$ cat src/rtl/i2s_dac_tx_if.sv
// -----------------------------------------------------------------------------
// i2s_dac_tx_if
// Stereo sample stream bundle feeding the I2S DAC transmitter.
//   left_data / left_valid / left_ready    : left channel ready/valid stream
//   right_data / right_valid / right_ready : right channel ready/valid stream
// Modports:
//   master : sample producer (drives data/valid, observes ready)
//   slave  : sample consumer (observes data/valid, drives ready)
// -----------------------------------------------------------------------------
interface i2s_dac_tx_if #(
   parameter int unsigned DATA_W = 16
);
   logic [DATA_W-1:0] left_data;
   logic              left_valid;
   logic              left_ready;
   logic [DATA_W-1:0] right_data;
   logic              right_valid;
   logic              right_ready;

   modport master (
      output left_data, left_valid, right_data, right_valid,
      input  left_ready, right_ready
   );

   modport slave (
      input  left_data, left_valid, right_data, right_valid,
      output left_ready, right_ready
   );
endinterface

$ cat src/rtl/i2s_dac_tx.sv
// -----------------------------------------------------------------------------
// i2s_dac_tx
// Buffers left/right samples in per-channel FIFOs and shifts them out in I2S
// format on the WM8731 DAC data pin. The codec masters BCLK and DACLRCK; both
// are synchronized into the clk domain and only their edges are used here.
// Ports:
//   i_clk, i_rst_n   : system clock, synchronous active-low reset
//   io_snk           : left/right sample stream sinks (slave modport)
//   i_aud_bclk       : codec bit clock (asynchronous)
//   i_aud_daclrck    : codec DAC LR clock (asynchronous), 0 = left, 1 = right
//   o_aud_dacdat     : registered serial DAC data
//   o_underrun       : one-cycle pulse when a slot loads from an empty FIFO
//   o_underrun_cnt   : saturating underrun count
// -----------------------------------------------------------------------------
module i2s_dac_tx #(
   parameter int unsigned DATA_W     = 16,
   parameter int unsigned FIFO_DEPTH = 4
) (
   input  logic        i_clk,
   input  logic        i_rst_n,
   i2s_dac_tx_if.slave io_snk,
   input  logic        i_aud_bclk,
   input  logic        i_aud_daclrck,
   output logic        o_aud_dacdat,
   output logic        o_underrun,
   output logic [15:0] o_underrun_cnt
);
   localparam int unsigned PtrW = $clog2(FIFO_DEPTH);
   localparam int unsigned CntW = PtrW + 1;
   localparam int unsigned BitW = $clog2(DATA_W + 1);

   typedef enum logic [1:0] {StUnarmed, StDelay, StShift, StPad} state_e;

   // ---------------------------------------------------------------- sync
   logic [1:0] r_bclk_sync;
   logic [1:0] r_lrck_sync;
   logic       r_bclk_prev;
   logic       r_lr_q;
   logic       w_fall_evt;
   logic       w_lr_chg;
   logic       w_lr_new;

   always_ff @(posedge i_clk) begin
      if (!i_rst_n) begin
         r_bclk_sync <= '0;
         r_lrck_sync <= '0;
         r_bclk_prev <= 1'b0;
         r_lr_q      <= 1'b0;
      end else begin
         r_bclk_sync <= {r_bclk_sync[0], i_aud_bclk};
         r_lrck_sync <= {r_lrck_sync[0], i_aud_daclrck};
         r_bclk_prev <= r_bclk_sync[1];
         if (w_fall_evt) r_lr_q <= r_lrck_sync[1];
      end
   end

   assign w_fall_evt = r_bclk_prev & ~r_bclk_sync[1];
   assign w_lr_new   = r_lrck_sync[1];
   assign w_lr_chg   = w_fall_evt & (w_lr_new != r_lr_q);

   // ---------------------------------------------------------------- FIFOs
   // Index 0 = left, 1 = right.
   logic [DATA_W-1:0] r_mem     [2][FIFO_DEPTH];
   logic [PtrW-1:0]   r_wr_ptr  [2];
   logic [PtrW-1:0]   r_rd_ptr  [2];
   logic [CntW-1:0]   r_count   [2];
   logic [CntW-1:0]   w_count_nxt [2];
   logic [DATA_W-1:0] w_wdata   [2];
   logic [1:0]        r_ready;
   logic [1:0]        w_push;
   logic [1:0]        w_pop;
   logic [1:0]        w_empty;
   logic [DATA_W-1:0] w_head;
   logic              w_load;

   assign w_wdata[0] = io_snk.left_data;
   assign w_wdata[1] = io_snk.right_data;
   assign w_push[0]  = io_snk.left_valid & r_ready[0];
   assign w_push[1]  = io_snk.right_valid & r_ready[1];
   assign w_empty[0] = (r_count[0] == '0);
   assign w_empty[1] = (r_count[1] == '0);
   // An empty FIFO is never popped, even if a push lands in the same cycle.
   assign w_pop[0]   = w_load & ~w_lr_new & ~w_empty[0];
   assign w_pop[1]   = w_load & w_lr_new & ~w_empty[1];
   assign w_head     = r_mem[w_lr_new][r_rd_ptr[w_lr_new]];

   assign io_snk.left_ready  = r_ready[0];
   assign io_snk.right_ready = r_ready[1];

   always_comb begin
      for (int ch = 0; ch < 2; ch++) begin
         w_count_nxt[ch] = r_count[ch];
         if (w_push[ch] && !w_pop[ch]) begin
            w_count_nxt[ch] = r_count[ch] + CntW'(1);
         end else if (w_pop[ch] && !w_push[ch]) begin
            w_count_nxt[ch] = r_count[ch] - CntW'(1);
         end
      end
   end

   always_ff @(posedge i_clk) begin
      for (int ch = 0; ch < 2; ch++) begin
         if (w_push[ch]) r_mem[ch][r_wr_ptr[ch]] <= w_wdata[ch];
      end
   end

   always_ff @(posedge i_clk) begin
      for (int ch = 0; ch < 2; ch++) begin
         if (!i_rst_n) begin
            r_wr_ptr[ch] <= '0;
            r_rd_ptr[ch] <= '0;
            r_count[ch]  <= '0;
            r_ready[ch]  <= 1'b0;
         end else begin
            if (w_push[ch]) r_wr_ptr[ch] <= r_wr_ptr[ch] + PtrW'(1);
            if (w_pop[ch])  r_rd_ptr[ch] <= r_rd_ptr[ch] + PtrW'(1);
            r_count[ch] <= w_count_nxt[ch];
            // Ready reflects occupancy after this cycle's push/pop.
            r_ready[ch] <= (w_count_nxt[ch] != CntW'(FIFO_DEPTH));
         end
      end
   end

   // ---------------------------------------------------------------- FSM
   state_e            r_state;
   state_e            w_state_nxt;
   logic [DATA_W-1:0] r_shreg;
   logic [BitW-1:0]   r_bit_cnt;
   logic              r_dacdat;
   logic              r_underrun;
   logic [15:0]       r_underrun_cnt;
   logic              w_shift;
   logic              w_clear;
   logic              w_bit_done;

   assign w_bit_done = (r_bit_cnt == '0);

   always_ff @(posedge i_clk) begin
      if (!i_rst_n) r_state <= StUnarmed;
      else          r_state <= w_state_nxt;
   end

   always_comb begin
      w_state_nxt = r_state;
      unique case (r_state)
         StUnarmed: if (w_lr_chg && !w_lr_new) w_state_nxt = StDelay;
         StDelay: begin
            if (w_lr_chg)        w_state_nxt = StDelay;
            else if (w_fall_evt) w_state_nxt = StShift;
         end
         StShift: begin
            if (w_lr_chg)                      w_state_nxt = StDelay;
            else if (w_fall_evt && w_bit_done) w_state_nxt = StPad;
         end
         StPad: if (w_lr_chg) w_state_nxt = StDelay;
      endcase
   end

   always_comb begin
      w_load  = 1'b0;
      w_shift = 1'b0;
      w_clear = 1'b0;
      unique case (r_state)
         // Arm only at the start of a left slot so frames stay aligned.
         StUnarmed: w_load = w_lr_chg & ~w_lr_new;
         StDelay: begin
            w_load  = w_lr_chg;
            w_shift = w_fall_evt & ~w_lr_chg;
         end
         StShift: begin
            w_load  = w_lr_chg;
            w_shift = w_fall_evt & ~w_lr_chg & ~w_bit_done;
            w_clear = w_fall_evt & ~w_lr_chg & w_bit_done;
         end
         StPad: w_load = w_lr_chg;
      endcase
   end

   always_ff @(posedge i_clk) begin
      if (!i_rst_n) begin
         r_shreg        <= '0;
         r_bit_cnt      <= '0;
         r_dacdat       <= 1'b0;
         r_underrun     <= 1'b0;
         r_underrun_cnt <= '0;
      end else begin
         r_underrun <= 1'b0;
         if (w_load) begin
            r_bit_cnt <= BitW'(DATA_W);
            r_dacdat  <= 1'b0;  // I2S one-bit delay slot
            if (w_empty[w_lr_new]) begin
               r_shreg    <= '0;
               r_underrun <= 1'b1;
               if (r_underrun_cnt != 16'hFFFF) r_underrun_cnt <= r_underrun_cnt + 16'd1;
            end else begin
               r_shreg <= w_head;
            end
         end else if (w_shift) begin
            r_dacdat  <= r_shreg[DATA_W-1];
            r_shreg   <= r_shreg << 1;
            r_bit_cnt <= r_bit_cnt - BitW'(1);
         end else if (w_clear) begin
            r_dacdat <= 1'b0;
         end
      end
   end

   assign o_aud_dacdat   = r_dacdat;
   assign o_underrun     = r_underrun;
   assign o_underrun_cnt = r_underrun_cnt;
endmodule

$ cat src/flat_wrapper.sv
// flat-port wrapper written by rule: the top's interface ports become plain ports
module i2s_dac_tx_flat 
#(
   parameter int unsigned DATA_W     = 16,
   parameter int unsigned FIFO_DEPTH = 4
)
  (i_clk, i_rst_n, i_aud_bclk, i_aud_daclrck, o_aud_dacdat, o_underrun, o_underrun_cnt, io_snk_left_data, io_snk_left_valid, io_snk_right_data, io_snk_right_valid, io_snk_left_ready, io_snk_right_ready);
  i2s_dac_tx_if #(.DATA_W(DATA_W)) io_snk_i ();
  input  logic i_clk;
  input  logic i_rst_n;
  input  logic i_aud_bclk;
  input  logic i_aud_daclrck;
  output logic o_aud_dacdat;
  output logic o_underrun;
  output logic [15:0] o_underrun_cnt;
  input wire logic [$bits(io_snk_i.left_data)-1:0] io_snk_left_data;
  input wire logic [$bits(io_snk_i.left_valid)-1:0] io_snk_left_valid;
  input wire logic [$bits(io_snk_i.right_data)-1:0] io_snk_right_data;
  input wire logic [$bits(io_snk_i.right_valid)-1:0] io_snk_right_valid;
  output wire logic [$bits(io_snk_i.left_ready)-1:0] io_snk_left_ready;
  output wire logic [$bits(io_snk_i.right_ready)-1:0] io_snk_right_ready;
  assign io_snk_i.left_data = io_snk_left_data;
  assign io_snk_i.left_valid = io_snk_left_valid;
  assign io_snk_i.right_data = io_snk_right_data;
  assign io_snk_i.right_valid = io_snk_right_valid;
  assign io_snk_left_ready = io_snk_i.left_ready;
  assign io_snk_right_ready = io_snk_i.right_ready;
  i2s_dac_tx #(.DATA_W(DATA_W), .FIFO_DEPTH(FIFO_DEPTH)) u_core (.i_clk(i_clk), .i_rst_n(i_rst_n), .io_snk(io_snk_i), .i_aud_bclk(i_aud_bclk), .i_aud_daclrck(i_aud_daclrck), .o_aud_dacdat(o_aud_dacdat), .o_underrun(o_underrun), .o_underrun_cnt(o_underrun_cnt));
endmodule
$ cat config.mk
export PLATFORM = asap7
export DESIGN_NAME = i2s_dac_tx_flat
export DESIGN_NICKNAME = d
export VERILOG_FILES = /design/src/rtl/i2s_dac_tx_if.sv /design/src/rtl/i2s_dac_tx.sv /design/src/flat_wrapper.sv
export SDC_FILE = /design/constraint.sdc
export NUM_CORES = 1
export LEC_CHECK = 0
export ABC_AREA = 1
export ABC_CLOCK_PERIOD_IN_PS = 280
export BUFFER_PORTS_ARGS = -buffer_cell BUFx2_ASAP7_75t_R
export CELL_PAD_IN_SITES_DETAIL_PLACEMENT = 0
export CELL_PAD_IN_SITES_GLOBAL_PLACEMENT = 1
export CORE_MARGIN = 1.5
export CORE_UTILIZATION = 44
export CORNER = TC
export CTS_CLUSTER_SIZE = 16
export DETAILED_ROUTE_END_ITERATION = 7
export PLACE_DENSITY = 0.8
export RECOVER_POWER = 25
export SLEW_MARGIN = 20
export SYNTH_ARGS = -nofsm -noshare
export SYNTH_HDL_FRONTEND = slang
export SYNTH_SLANG_ARGS = --single-unit
$ cat constraint.sdc
# times in ps, capacitances in fF
create_clock -name i_clk -period 280 [get_ports i_clk]
set_input_delay 14 -clock i_clk [delete_from_list [all_inputs] [get_ports i_clk]]
set_output_delay 14 -clock i_clk [all_outputs]
set_load 1 [all_outputs]
==> results of run 1 <==
-- registers in the layout (all words and copies together), names as in the netlist, named ones only --
signal / count
u_core.r_ready: 2
u_core.r_wr_ptr: 4
u_core.o_underrun_cnt: 16
u_core.r_bit_cnt: 5
u_core.r_bclk_prev: 1
u_core.r_rd_ptr: 4
u_core.r_mem: 128
u_core.o_underrun: 1
u_core.r_bclk_sync: 2
u_core.r_lr_q: 1
u_core.r_shreg: 16
u_core.r_lrck_sync: 2
u_core.r_count: 6
u_core.o_aud_dacdat: 1
u_core.r_state: 2
-- cells in the mapped netlist, drive strengths merged, types with 6 or more instances --
| library cell | instances |
|---|---|
| OR3 | 9 |
| AOI21 | 67 |
| AO21 | 185 |
| NAND3 | 6 |
| NOR2 | 190 |
| AND2 | 17 |
| OA21 | 71 |
| NAND2 | 99 |
| XOR2 | 10 |
| INV | 138 |
| BUF | 64 |
| OAI21 | 48 |
| AND3 | 19 |
| DFFHQN | 192 |
-- worst max path at each step --
stage / endpoint / slack (ps)
global placement: u_core.o_underrun_cnt[10]$_SDFFE_PN0P_ / -6
detailed placement: u_core.o_underrun_cnt[2]$_SDFFE_PN0P_ / -11
CTS: u_core.o_underrun_cnt[4]$_SDFFE_PN0P_ / 0.02
global route: u_core.o_underrun_cnt[4]$_SDFFE_PN0P_ / -11
floorplan: u_core.r_shreg[5]$_SDFFE_PN0P_ / -14
finish: u_core.o_underrun_cnt[4]$_SDFFE_PN0P_ / -0.05
-- through the flow --
stage	util	std cells	setup TNS, ps
floorplan	-	1131	-200
global placement	0.479	1318	-54.4
detailed placement	0.479	1318	-170
CTS	0.538	1497	0
global route	0.541	1507	-219
finish	0.541	1507	-0.0461
-- layout make-up --
type / instances / area [µm²]
Inverter: 138 / 6.20
Multi-Input combinational cell: 738 / 72.6
Clock buffer: 23 / 5.16
Clock inverter: 9 / 1.94
Sequential cell: 192 / 56.0
Fill cell: 1655 / 143
Tap cell: 130 / 3.79
Timing Repair Buffer: 277 / 22.5
-- cell families after synthesis --
| family | synth area share |
|---|---|
| flip-flops | 0.403 |
| XOR/XNOR | 0.0140 |
| AND/OR/NAND/NOR | 0.224 |
| buffers and inverters | 0.0823 |
| AO/OA/AOI/OAI | 0.276 |
-- power breakdown --
group / internal [µW] / total, µW / leakage, µW / switching [µW]
clock: 415 / 754 / 0.00936 / 339
combinational: 316 / 541 / 0.104 / 225
sequential: 1070 / 1190 / 0.0432 / 119
total: 1800 / 2490 / 0.157 / 683
-- timing repair --
item / in CTS / in global routing
setup buffers: 5 / 2
pin swaps: 5 / 23
setup endpoints to repair: 33 / 49
hold endpoints to repair: 171 / 19
gates cloned: 2 / 0
hold buffers: 140 / 8
gates resized for setup: 6 / 10
-- per-layer routing --
layer	track usage	up-vias
M2	0.162	5200
M1	-	4098
M6	0	0
M7	0	-
M3	0.181	287
M5	0.0155	0
M4	0.0160	49
-- critical path, delay by kind of cell, from the launching register on --
kind            cells  cell delay [ps]
compound gates      1               13
buf+inv             1               32
flops               1               68
simple gates        5              145
==> results.yml, run 1 <==
outcome:
  status: "finished, violations left"
  violations: "negative setup slack"
global_route:
  grt_pass1_wl_um: 4430
  grt_overflow: 0
  grt_pass1_vias: 9465
  grt_use_total: 0.0784
  grt_max_degree: 42
pwr:
  power_density_nw_per_um2: 14800
  power_uw: 2490
  leakagePower_uw: 0.157
  peakVddDrop_mv: 5.49
sta:
  fmax_ghz: 3.57
  skew_ps: 6.57
  rsz0062_at_grt: "true"
  min_period_ps: 280
  worst_slew_pin_slew_ps: 139
  hold_viol: 0
  max-slew-margin-rel: 0.565
  timing.final.max_slew_violations: 0
  min_period_over_period: 1.00
  holdWs_ps: 2.66
  finalSetupViolations: 1
  layout_setup_ws_ps: -0.0461
drt:
  ant_nets: 0
  dr_wl_m4_um: 127
  routed.top_layer: "M5"
  wl_m3_um: 1500
  wirelength_um: 2740
  drt-m2-wl_um: 1060
  drtIter0Drc: 196
  viasPerCell: 6.39
  drcViolationCount: 0
  wire_per_inst_um: 1.82
  vias: 9634
  dr.pass1.iters: 3
placement:
  dpl_worst_slack_ps: -10.8
  gp_congestion: 0.546
  dp_hpwl_um: 1930
  numPortBuffers: 57
  dpl_cell_area_um2: 149
cells_and_area:
  final_cell_area_um2: 168
  nets: 1402
  areaGrowthSynthToFinish_pct: 21.2
  final_common_cell: "BUFx2"
  drive_gt1_frac: 0.326
  final_cell_mix: "BUFx2 (206), DFFHQNx1 (191), AO21x1 (185)"
  diodes: 0
clocking:
  clkTransAtPathRegs_ps: 21
  clkLatencyLatePin_ps: 88
  cts_max_level: 4
  cts_tree: "done"
  cts_made_buffers: 17
  cts_sinks: 192
  clk_path_buf_depth: 2
  cts_root_buf: "BUFx4"
setup_path:
  path_max_fanout: 12
  start_kind: "register"
  r2r_cells: 7
  critical_path.slowest_cell: "DFFHQNx1"
  cp-end-kind: "register"
  critPathArrivalTime_ps: 348
  r2r_start: "u_core.r_lrck_sync[1]$_SDFF_PN0_"
  cp_slowest_stage_delay_ps: 68
  worstPathRequired_ps: 348
  crit_type: "reg -> reg"
  crit_chain: "BUFx3, OR3x1, NAND2x2, NOR2x2, NAND2x2, NAND2x1, AOI21x1"
  r2r_slack_ps: -0.05
  crit_top_cell: "NAND2x2"
  reg2reg_to: "u_core.o_underrun_cnt[4]$_SDFFE_PN0P_"
  startpoint: "u_core.r_lrck_sync[1]$_SDFF_PN0_"
floorplanning:
  std_cell_rows: 65
  fp.dieW_um: 20.8
  initial_utilization: 0.447
  core_um2: 311
  num_io_pins: 58
  dieHeight_um: 20.8
  die-area_um2: 431
synth:
  synthFlopType: "DFFHQNx1"
  ys_types: 31
  synth-seq-area-share: 0.403
  ys_ff_latch: 192
  netlist_top_cells_area: "DFFHQNx1 (40%), NOR2x1 (12%), AO21x1 (12%)"
  synth_area_um2: 139
  synth_fp_nets: 1169
  synth_top_area_cell: "DFFHQNx1"
  ys_warn_count: 1
  avgSynthCellArea_um2: 0.123
  synth.top_cell.area_share: 0.403
  synth-async-reset-ratio: 0
  syn_inst: 1131
worst_hold_path:
  whs_path_depth: 5
  hold_path_end: "u_core.r_mem[0][4]$_DFFE_PP_"
  min-delay-start: "io_snk_left_data[4]"
  min_path_type: "in -> reg"
flow_run:
  cap_violations: 0
(Power assumes the default switching activity.)
==> inputs of run 2 (changes only) <==
--- a/config.mk
+++ b/config.mk
@@ -11,11 +11,11 @@
 export CELL_PAD_IN_SITES_DETAIL_PLACEMENT = 0
 export CELL_PAD_IN_SITES_GLOBAL_PLACEMENT = 1
 export CORE_MARGIN = 1.5
-export CORE_UTILIZATION = 44
+export CORE_UTILIZATION = 40
 export CORNER = TC
 export CTS_CLUSTER_SIZE = 16
 export DETAILED_ROUTE_END_ITERATION = 7
-export PLACE_DENSITY = 0.8
+export PLACE_DENSITY = 0.74
 export RECOVER_POWER = 25
 export SLEW_MARGIN = 20
 export SYNTH_ARGS = -nofsm -noshare
==> results.yml, run 2 (synthesis gave the netlist of run 1 again) <==
sta:
  min_period_ps: 318
  skew_ps: 6.96
  max-slew-margin-rel: 0.488
  min_period_over_period: 1.14
  finalSetupViolations: 16
  hold_viol: 0
  layout_setup_ws_ps: -38.5
  worst_slew_pin_slew_ps: 164
  rsz0062_at_grt: "true"
  timing.final.max_slew_violations: 0
  holdWs_ps: 2.81
  fmax_ghz: 3.14
setup_path:
  crit_type: "reg -> reg"
  start_kind: "register"
  path_max_fanout: 69
  critPathArrivalTime_ps: 398
  worstPathRequired_ps: 360
  cp-end-kind: "register"
cells_and_area:
  multi_input_area_um2: 72.9
  final_cell_area_um2: 170
  nets: 1419
  final_common_cell: "BUFx2"
  diodes: 0
  stdcell_count: 1530
  drive_gt1_frac: 0.339
  largest_reg_flops: 128
  areaGrowthSynthToFinish_pct: 22.6
  regArea_um2: 56.0
  nFillCells: 1842
  final_cell_mix: "BUFx2 (214), DFFHQNx1 (191), AO21x1 (185)"
floorplanning:
  fp.dieW_um: 21.6
  core_um2: 341
  dieHeight_um: 21.6
  initial_utilization: 0.407
  num_io_pins: 58
  die-area_um2: 468
  std_cell_rows: 68
placement:
  dp_hpwl_um: 1960
  dpl_cell_area_um2: 150
  place_inst: 1329
  numPortBuffers: 57
  gp_congestion: 0.543
clocking:
  cts_made_buffers: 17
  cts_sinks: 192
  clk_path_buf_depth: 2
  clkLatencyLatePin_ps: 89
  cts_max_level: 4
  clkTransAtPathRegs_ps: 19
  cts_tree: "done"
  cts_root_buf: "BUFx4"
pwr:
  leakagePower_uw: 0.161
  peakVddDrop_mv: 6.06
  power_density_nw_per_um2: 14500
global_route:
  grt_use_total: 0.0759
  grt_pass1_vias: 9365
  grt_pass1_wl_um: 4550
  grt_overflow: 0
  grt_max_degree: 70
drt:
  dr.pass1.iters: 4
  wirelength_um: 2860
  drcViolationCount: 0
  ant_nets: 0
  viasPerCell: 6.38
  drtIter0Drc: 142
  wire_per_inst_um: 1.87
  vias: 9764
outcome:
  violations: "negative setup slack"
  status: "finished, violations left"
flow_run:
  cap_violations: 0
worst_hold_path:
  min_path_type: "in -> reg"
run 2: changes by cell type in the layout (fill, tap and decap cells not counted), sizes merged:
cell	previous run	this run
BUF	300	317
CKINVDC	4	2
INV	143	146
NAND2	100	99
run 2: per-layer routing:
layer / up-vias / routed length (µm) / global-route usage
M7: - / 0 / 0
M6: 0 / 0 / 0
M5: 0 / 58 / 0.0150
M4: 48 / 121 / 0.0160
M3: 260 / 1530 / 0.167
M2: 5327 / 1160 / 0.167
M1: 4129 / - / -
run 2: final cells by class:
cell class,count,area share
multi-input cells,737,0.428
flip-flops and latches,192,0.329
repair buffers,295,0.144
inverters,138,0.0368
clock buffers,22,0.0285
well taps,136,0.0233
clock inverters,10,0.00968
run 2: path summary, 6_finish.rpt:
check                                          end                        startpoint  slack, ps  depth (start not counted)
setup / recovery    u_core.r_shreg[7]$_SDFFE_PN0P_                          register        -38                          7
hold / removal       u_core.r_mem[1][28]$_DFFE_PP_             io_snk_right_data[12]          3                          5
setup reg to reg    u_core.r_shreg[7]$_SDFFE_PN0P_                          register        -38                          7
hold reg to reg   u_core.r_lrck_sync[1]$_SDFF_PN0_  u_core.r_lrck_sync[0]$_SDFF_PN0_         51                          1
run 2: what timing repair did:
item / CTS / global route
cloned: 1 / 0
endpoints found under the setup margin: 16 / 52
gates resized for setup: 5 / 13
endpoints found under the hold margin: 159 / 21
hold buffers: 152 / 5
setup buffers: 3 / 8
pin swaps: 3 / 20
run 2: metrics by stage:
step,util,setup WS [ps],TNS [ps],total power [µW]
after global routing,0.499,-22.2,-374,2540
after floorplan,-,-13.9,-200,1630
final,0.499,-38.5,-258,2470
after detailed placement,0.440,-8.07,-32.0,1700
after global placement,0.440,-5.03,-9.74,1700
after CTS,0.493,-7.78,-83.8,2480
run 2: critical path, cell delays in order (launching register included):
cell and delay, ps:
DFFHQNx3 85, BUFx24 40, NAND2x1 46, OAI21x1 17
OA21x2 29, OA21x2 18, OAI21x1 14, AOI21x1 12
run 2: where the power goes:
group / total (µW) / switching (µW) / internal (µW)
combinational: 548 / 226 / 322
sequential: 1190 / 116 / 1070
clock: 736 / 343 / 392
total: 2470 / 685 / 1790
==> inputs of run 3 (changes only) <==
--- a/config.mk
+++ b/config.mk
@@ -15,7 +15,7 @@
 export CORNER = TC
 export CTS_CLUSTER_SIZE = 16
 export DETAILED_ROUTE_END_ITERATION = 7
-export PLACE_DENSITY = 0.74
+export PLACE_DENSITY_LB_ADDON = 0.1
 export RECOVER_POWER = 25
 export SLEW_MARGIN = 20
 export SYNTH_ARGS = -nofsm -noshare
==> results.yml, run 3 (synthesis gave the netlist of run 1 again) <==
outcome:
  status: "finished, final reports clean"
cells_and_area:
  final_cell_mix: "BUFx2 (237), DFFHQNx1 (191), NOR2x1 (185), AO21x1 (185), INVx1 (127)"
  final_cell_area_um2: 171
  final_common_cell: "BUFx2"
  diodes: 0
  stdcell_count: 1545
  nFillCells: 1897
  nets: 1434
  regArea_um2: 56.0
  drive_gt1_frac: 0.341
  largest_reg_flops: 128
  multi_input_area_um2: 72.5
  areaGrowthSynthToFinish_pct: 23.1
pwr:
  peakVddDrop_mv: 4.74
  netSwitchingPower_uw: 725
  pwr-share-comb: 0.230
  p_seq_frac: 0.487
  intPower_uw: 1720
  sw_frac_of_total: 0.296
  power_density_nw_per_um2: 14300
  pwr-share-clk: 0.283
  leakagePower_uw: 0.158
flow_run:
  cap_violations: 0
sta:
  skew_ps: 6.60
  min_period_ps: 278
  worst_slew_pin_slew_ps: 130
  max-slew-margin-rel: 0.593
  layout_setup_ws_ps: 1.98
  fmax_ghz: 3.60
  rsz0062_at_grt: "true"
  timing.final.max_slew_violations: 0
  hold_viol: 0
  finalSetupViolations: 0
  min_period_over_period: 0.993
drt:
  dr_wl_m4_um: 96
  wl_m3_um: 1710
  ant_nets: 0
  routed.top_layer: "M5"
  drcViolationCount: 0
  vias: 9678
  drtIter0Drc: 156
  drt-m2-wl_um: 1160
  wirelength_um: 3030
  dr.pass1.iters: 3
  wire_per_inst_um: 1.96
  viasPerCell: 6.26
placement:
  gp_congestion: 0.550
  numPortBuffers: 57
  place_inst: 1327
  dpl_worst_slack_ps: -2.60
  dp_hpwl_um: 2170
  dpl_cell_area_um2: 150
floorplanning:
  core_um2: 341
  std_cell_rows: 68
  fp.dieW_um: 21.6
  dieHeight_um: 21.6
  die-area_um2: 468
  num_io_pins: 58
  initial_utilization: 0.407
worst_hold_path:
  min_path_type: "in -> reg"
setup_path:
  critical_path.slowest_cell: "DFFHQNx1"
  crit_type: "reg -> reg"
  critPathArrivalTime_ps: 351
  start_kind: "register"
  path_max_fanout: 8
  critPathBufInv: 3
  crit_chain: "INVx2, NOR2x2, NOR2x1, OR3x1, INVx2, NAND2x2, NAND2x2, BUFx6f, OAI21x1, AOI21x1"
  crit_family: "simple AND/OR/NAND/NOR gates"
  cp-end-kind: "register"
  r2r_slack_ps: 2
  cp_slowest_stage_delay_ps: 64
  worstPathRequired_ps: 353
global_route:
  grt_pass1_vias: 9423
  grt_max_degree: 42
  grt_pass1_wl_um: 4730
  grt_overflow: 0
  grt_use_total: 0.0808
clocking:
  cts_max_level: 4
  cts_sinks: 192
  clkTransAtPathRegs_ps: 20
  cts_tree: "done"
  cts_root_buf: "BUFx4"
  clk_path_buf_depth: 2
  clkLatencyLatePin_ps: 90
  cts_made_buffers: 17
run 3: cell count changes in the layout (fill, tap and decap cells not counted), sizes merged:
| cell | delta |
|---|---|
| NAND2 | +1 |
| BUF | +10 |
| CKINVDC | +6 |
| INV | -2 |
run 3: per-layer routing:
layer  GRT usage  vias to the layer above
M7             0                        -
M6             0                        0
M5        0.0168                        0
M4        0.0171                       48
M3         0.193                      201
M2         0.160                     5268
M1             -                     4161
run 3: through the flow:
stage | TNS (ps) | power (µW) | utilization | hold WS [ps]
floorplan | -200 | 1630 | - | 20.0
global placement | -1.37 | 1720 | 0.439 | 37.0
detailed placement | -16.2 | 1720 | 0.439 | 36.9
CTS | -2.74 | 2470 | 0.497 | 0.266
global route | -80.9 | 2520 | 0.501 | 0.790
finish | 0 | 2450 | 0.501 | 4.87
run 3: worst reg2reg max path: stages (launching register included):
cell and delay, ps:
DFFHQNx1 64, INVx2 21, NOR2x2 15, NOR2x1 13, OR3x1 37, INVx2 16, NAND2x2 16, NAND2x2 22
BUFx6f 27, OAI21x1 15, AOI21x1 16
run 3: final timing paths:
path / cells past startpoint / end / from
max reg2reg: 10 / u_core.r_shreg[6]$_SDFFE_PN0P_ / u_core.r_state[1]$_SDFFE_PN0P_
max: 10 / u_core.r_shreg[6]$_SDFFE_PN0P_ / u_core.r_state[1]$_SDFFE_PN0P_
min: 5 / u_core.r_mem[0][49]$_DFFE_PP_ / io_snk_left_data[1]
min reg2reg: 1 / register / u_core.r_lrck_sync[0]$_SDFF_PN0_
run 3: power groups by stage:
stage               Sequential (µW)  Clock, µW  Combinational (µW)
finish                         1190        694                 563
global route                   1200        727                 595
CTS                            1200        705                 566
detailed placement             1230          0                 493
floorplan                      1200          0                 428
global placement               1230          0                 492
run 3: final cells by class:
| type | count | share of cell area |
|---|---|---|
| multi-input combinational | 738 | 0.425 |
| sequential | 192 | 0.328 |
| timing repair buffer | 309 | 0.146 |
| inverter | 138 | 0.0364 |
| tap | 136 | 0.0232 |
| clock buffer | 18 | 0.0223 |
| clock inverter | 14 | 0.0198 |
run 3: timing repair:
item / CTS / global route
pin swaps: 1 / 17
cloned: 0 / 2
setup buffers: 0 / 9
resized for setup: 1 / 10
endpoints found under the setup margin: 14 / 48
hold buffers: 173 / 2
hold endpoints to repair: 171 / 5
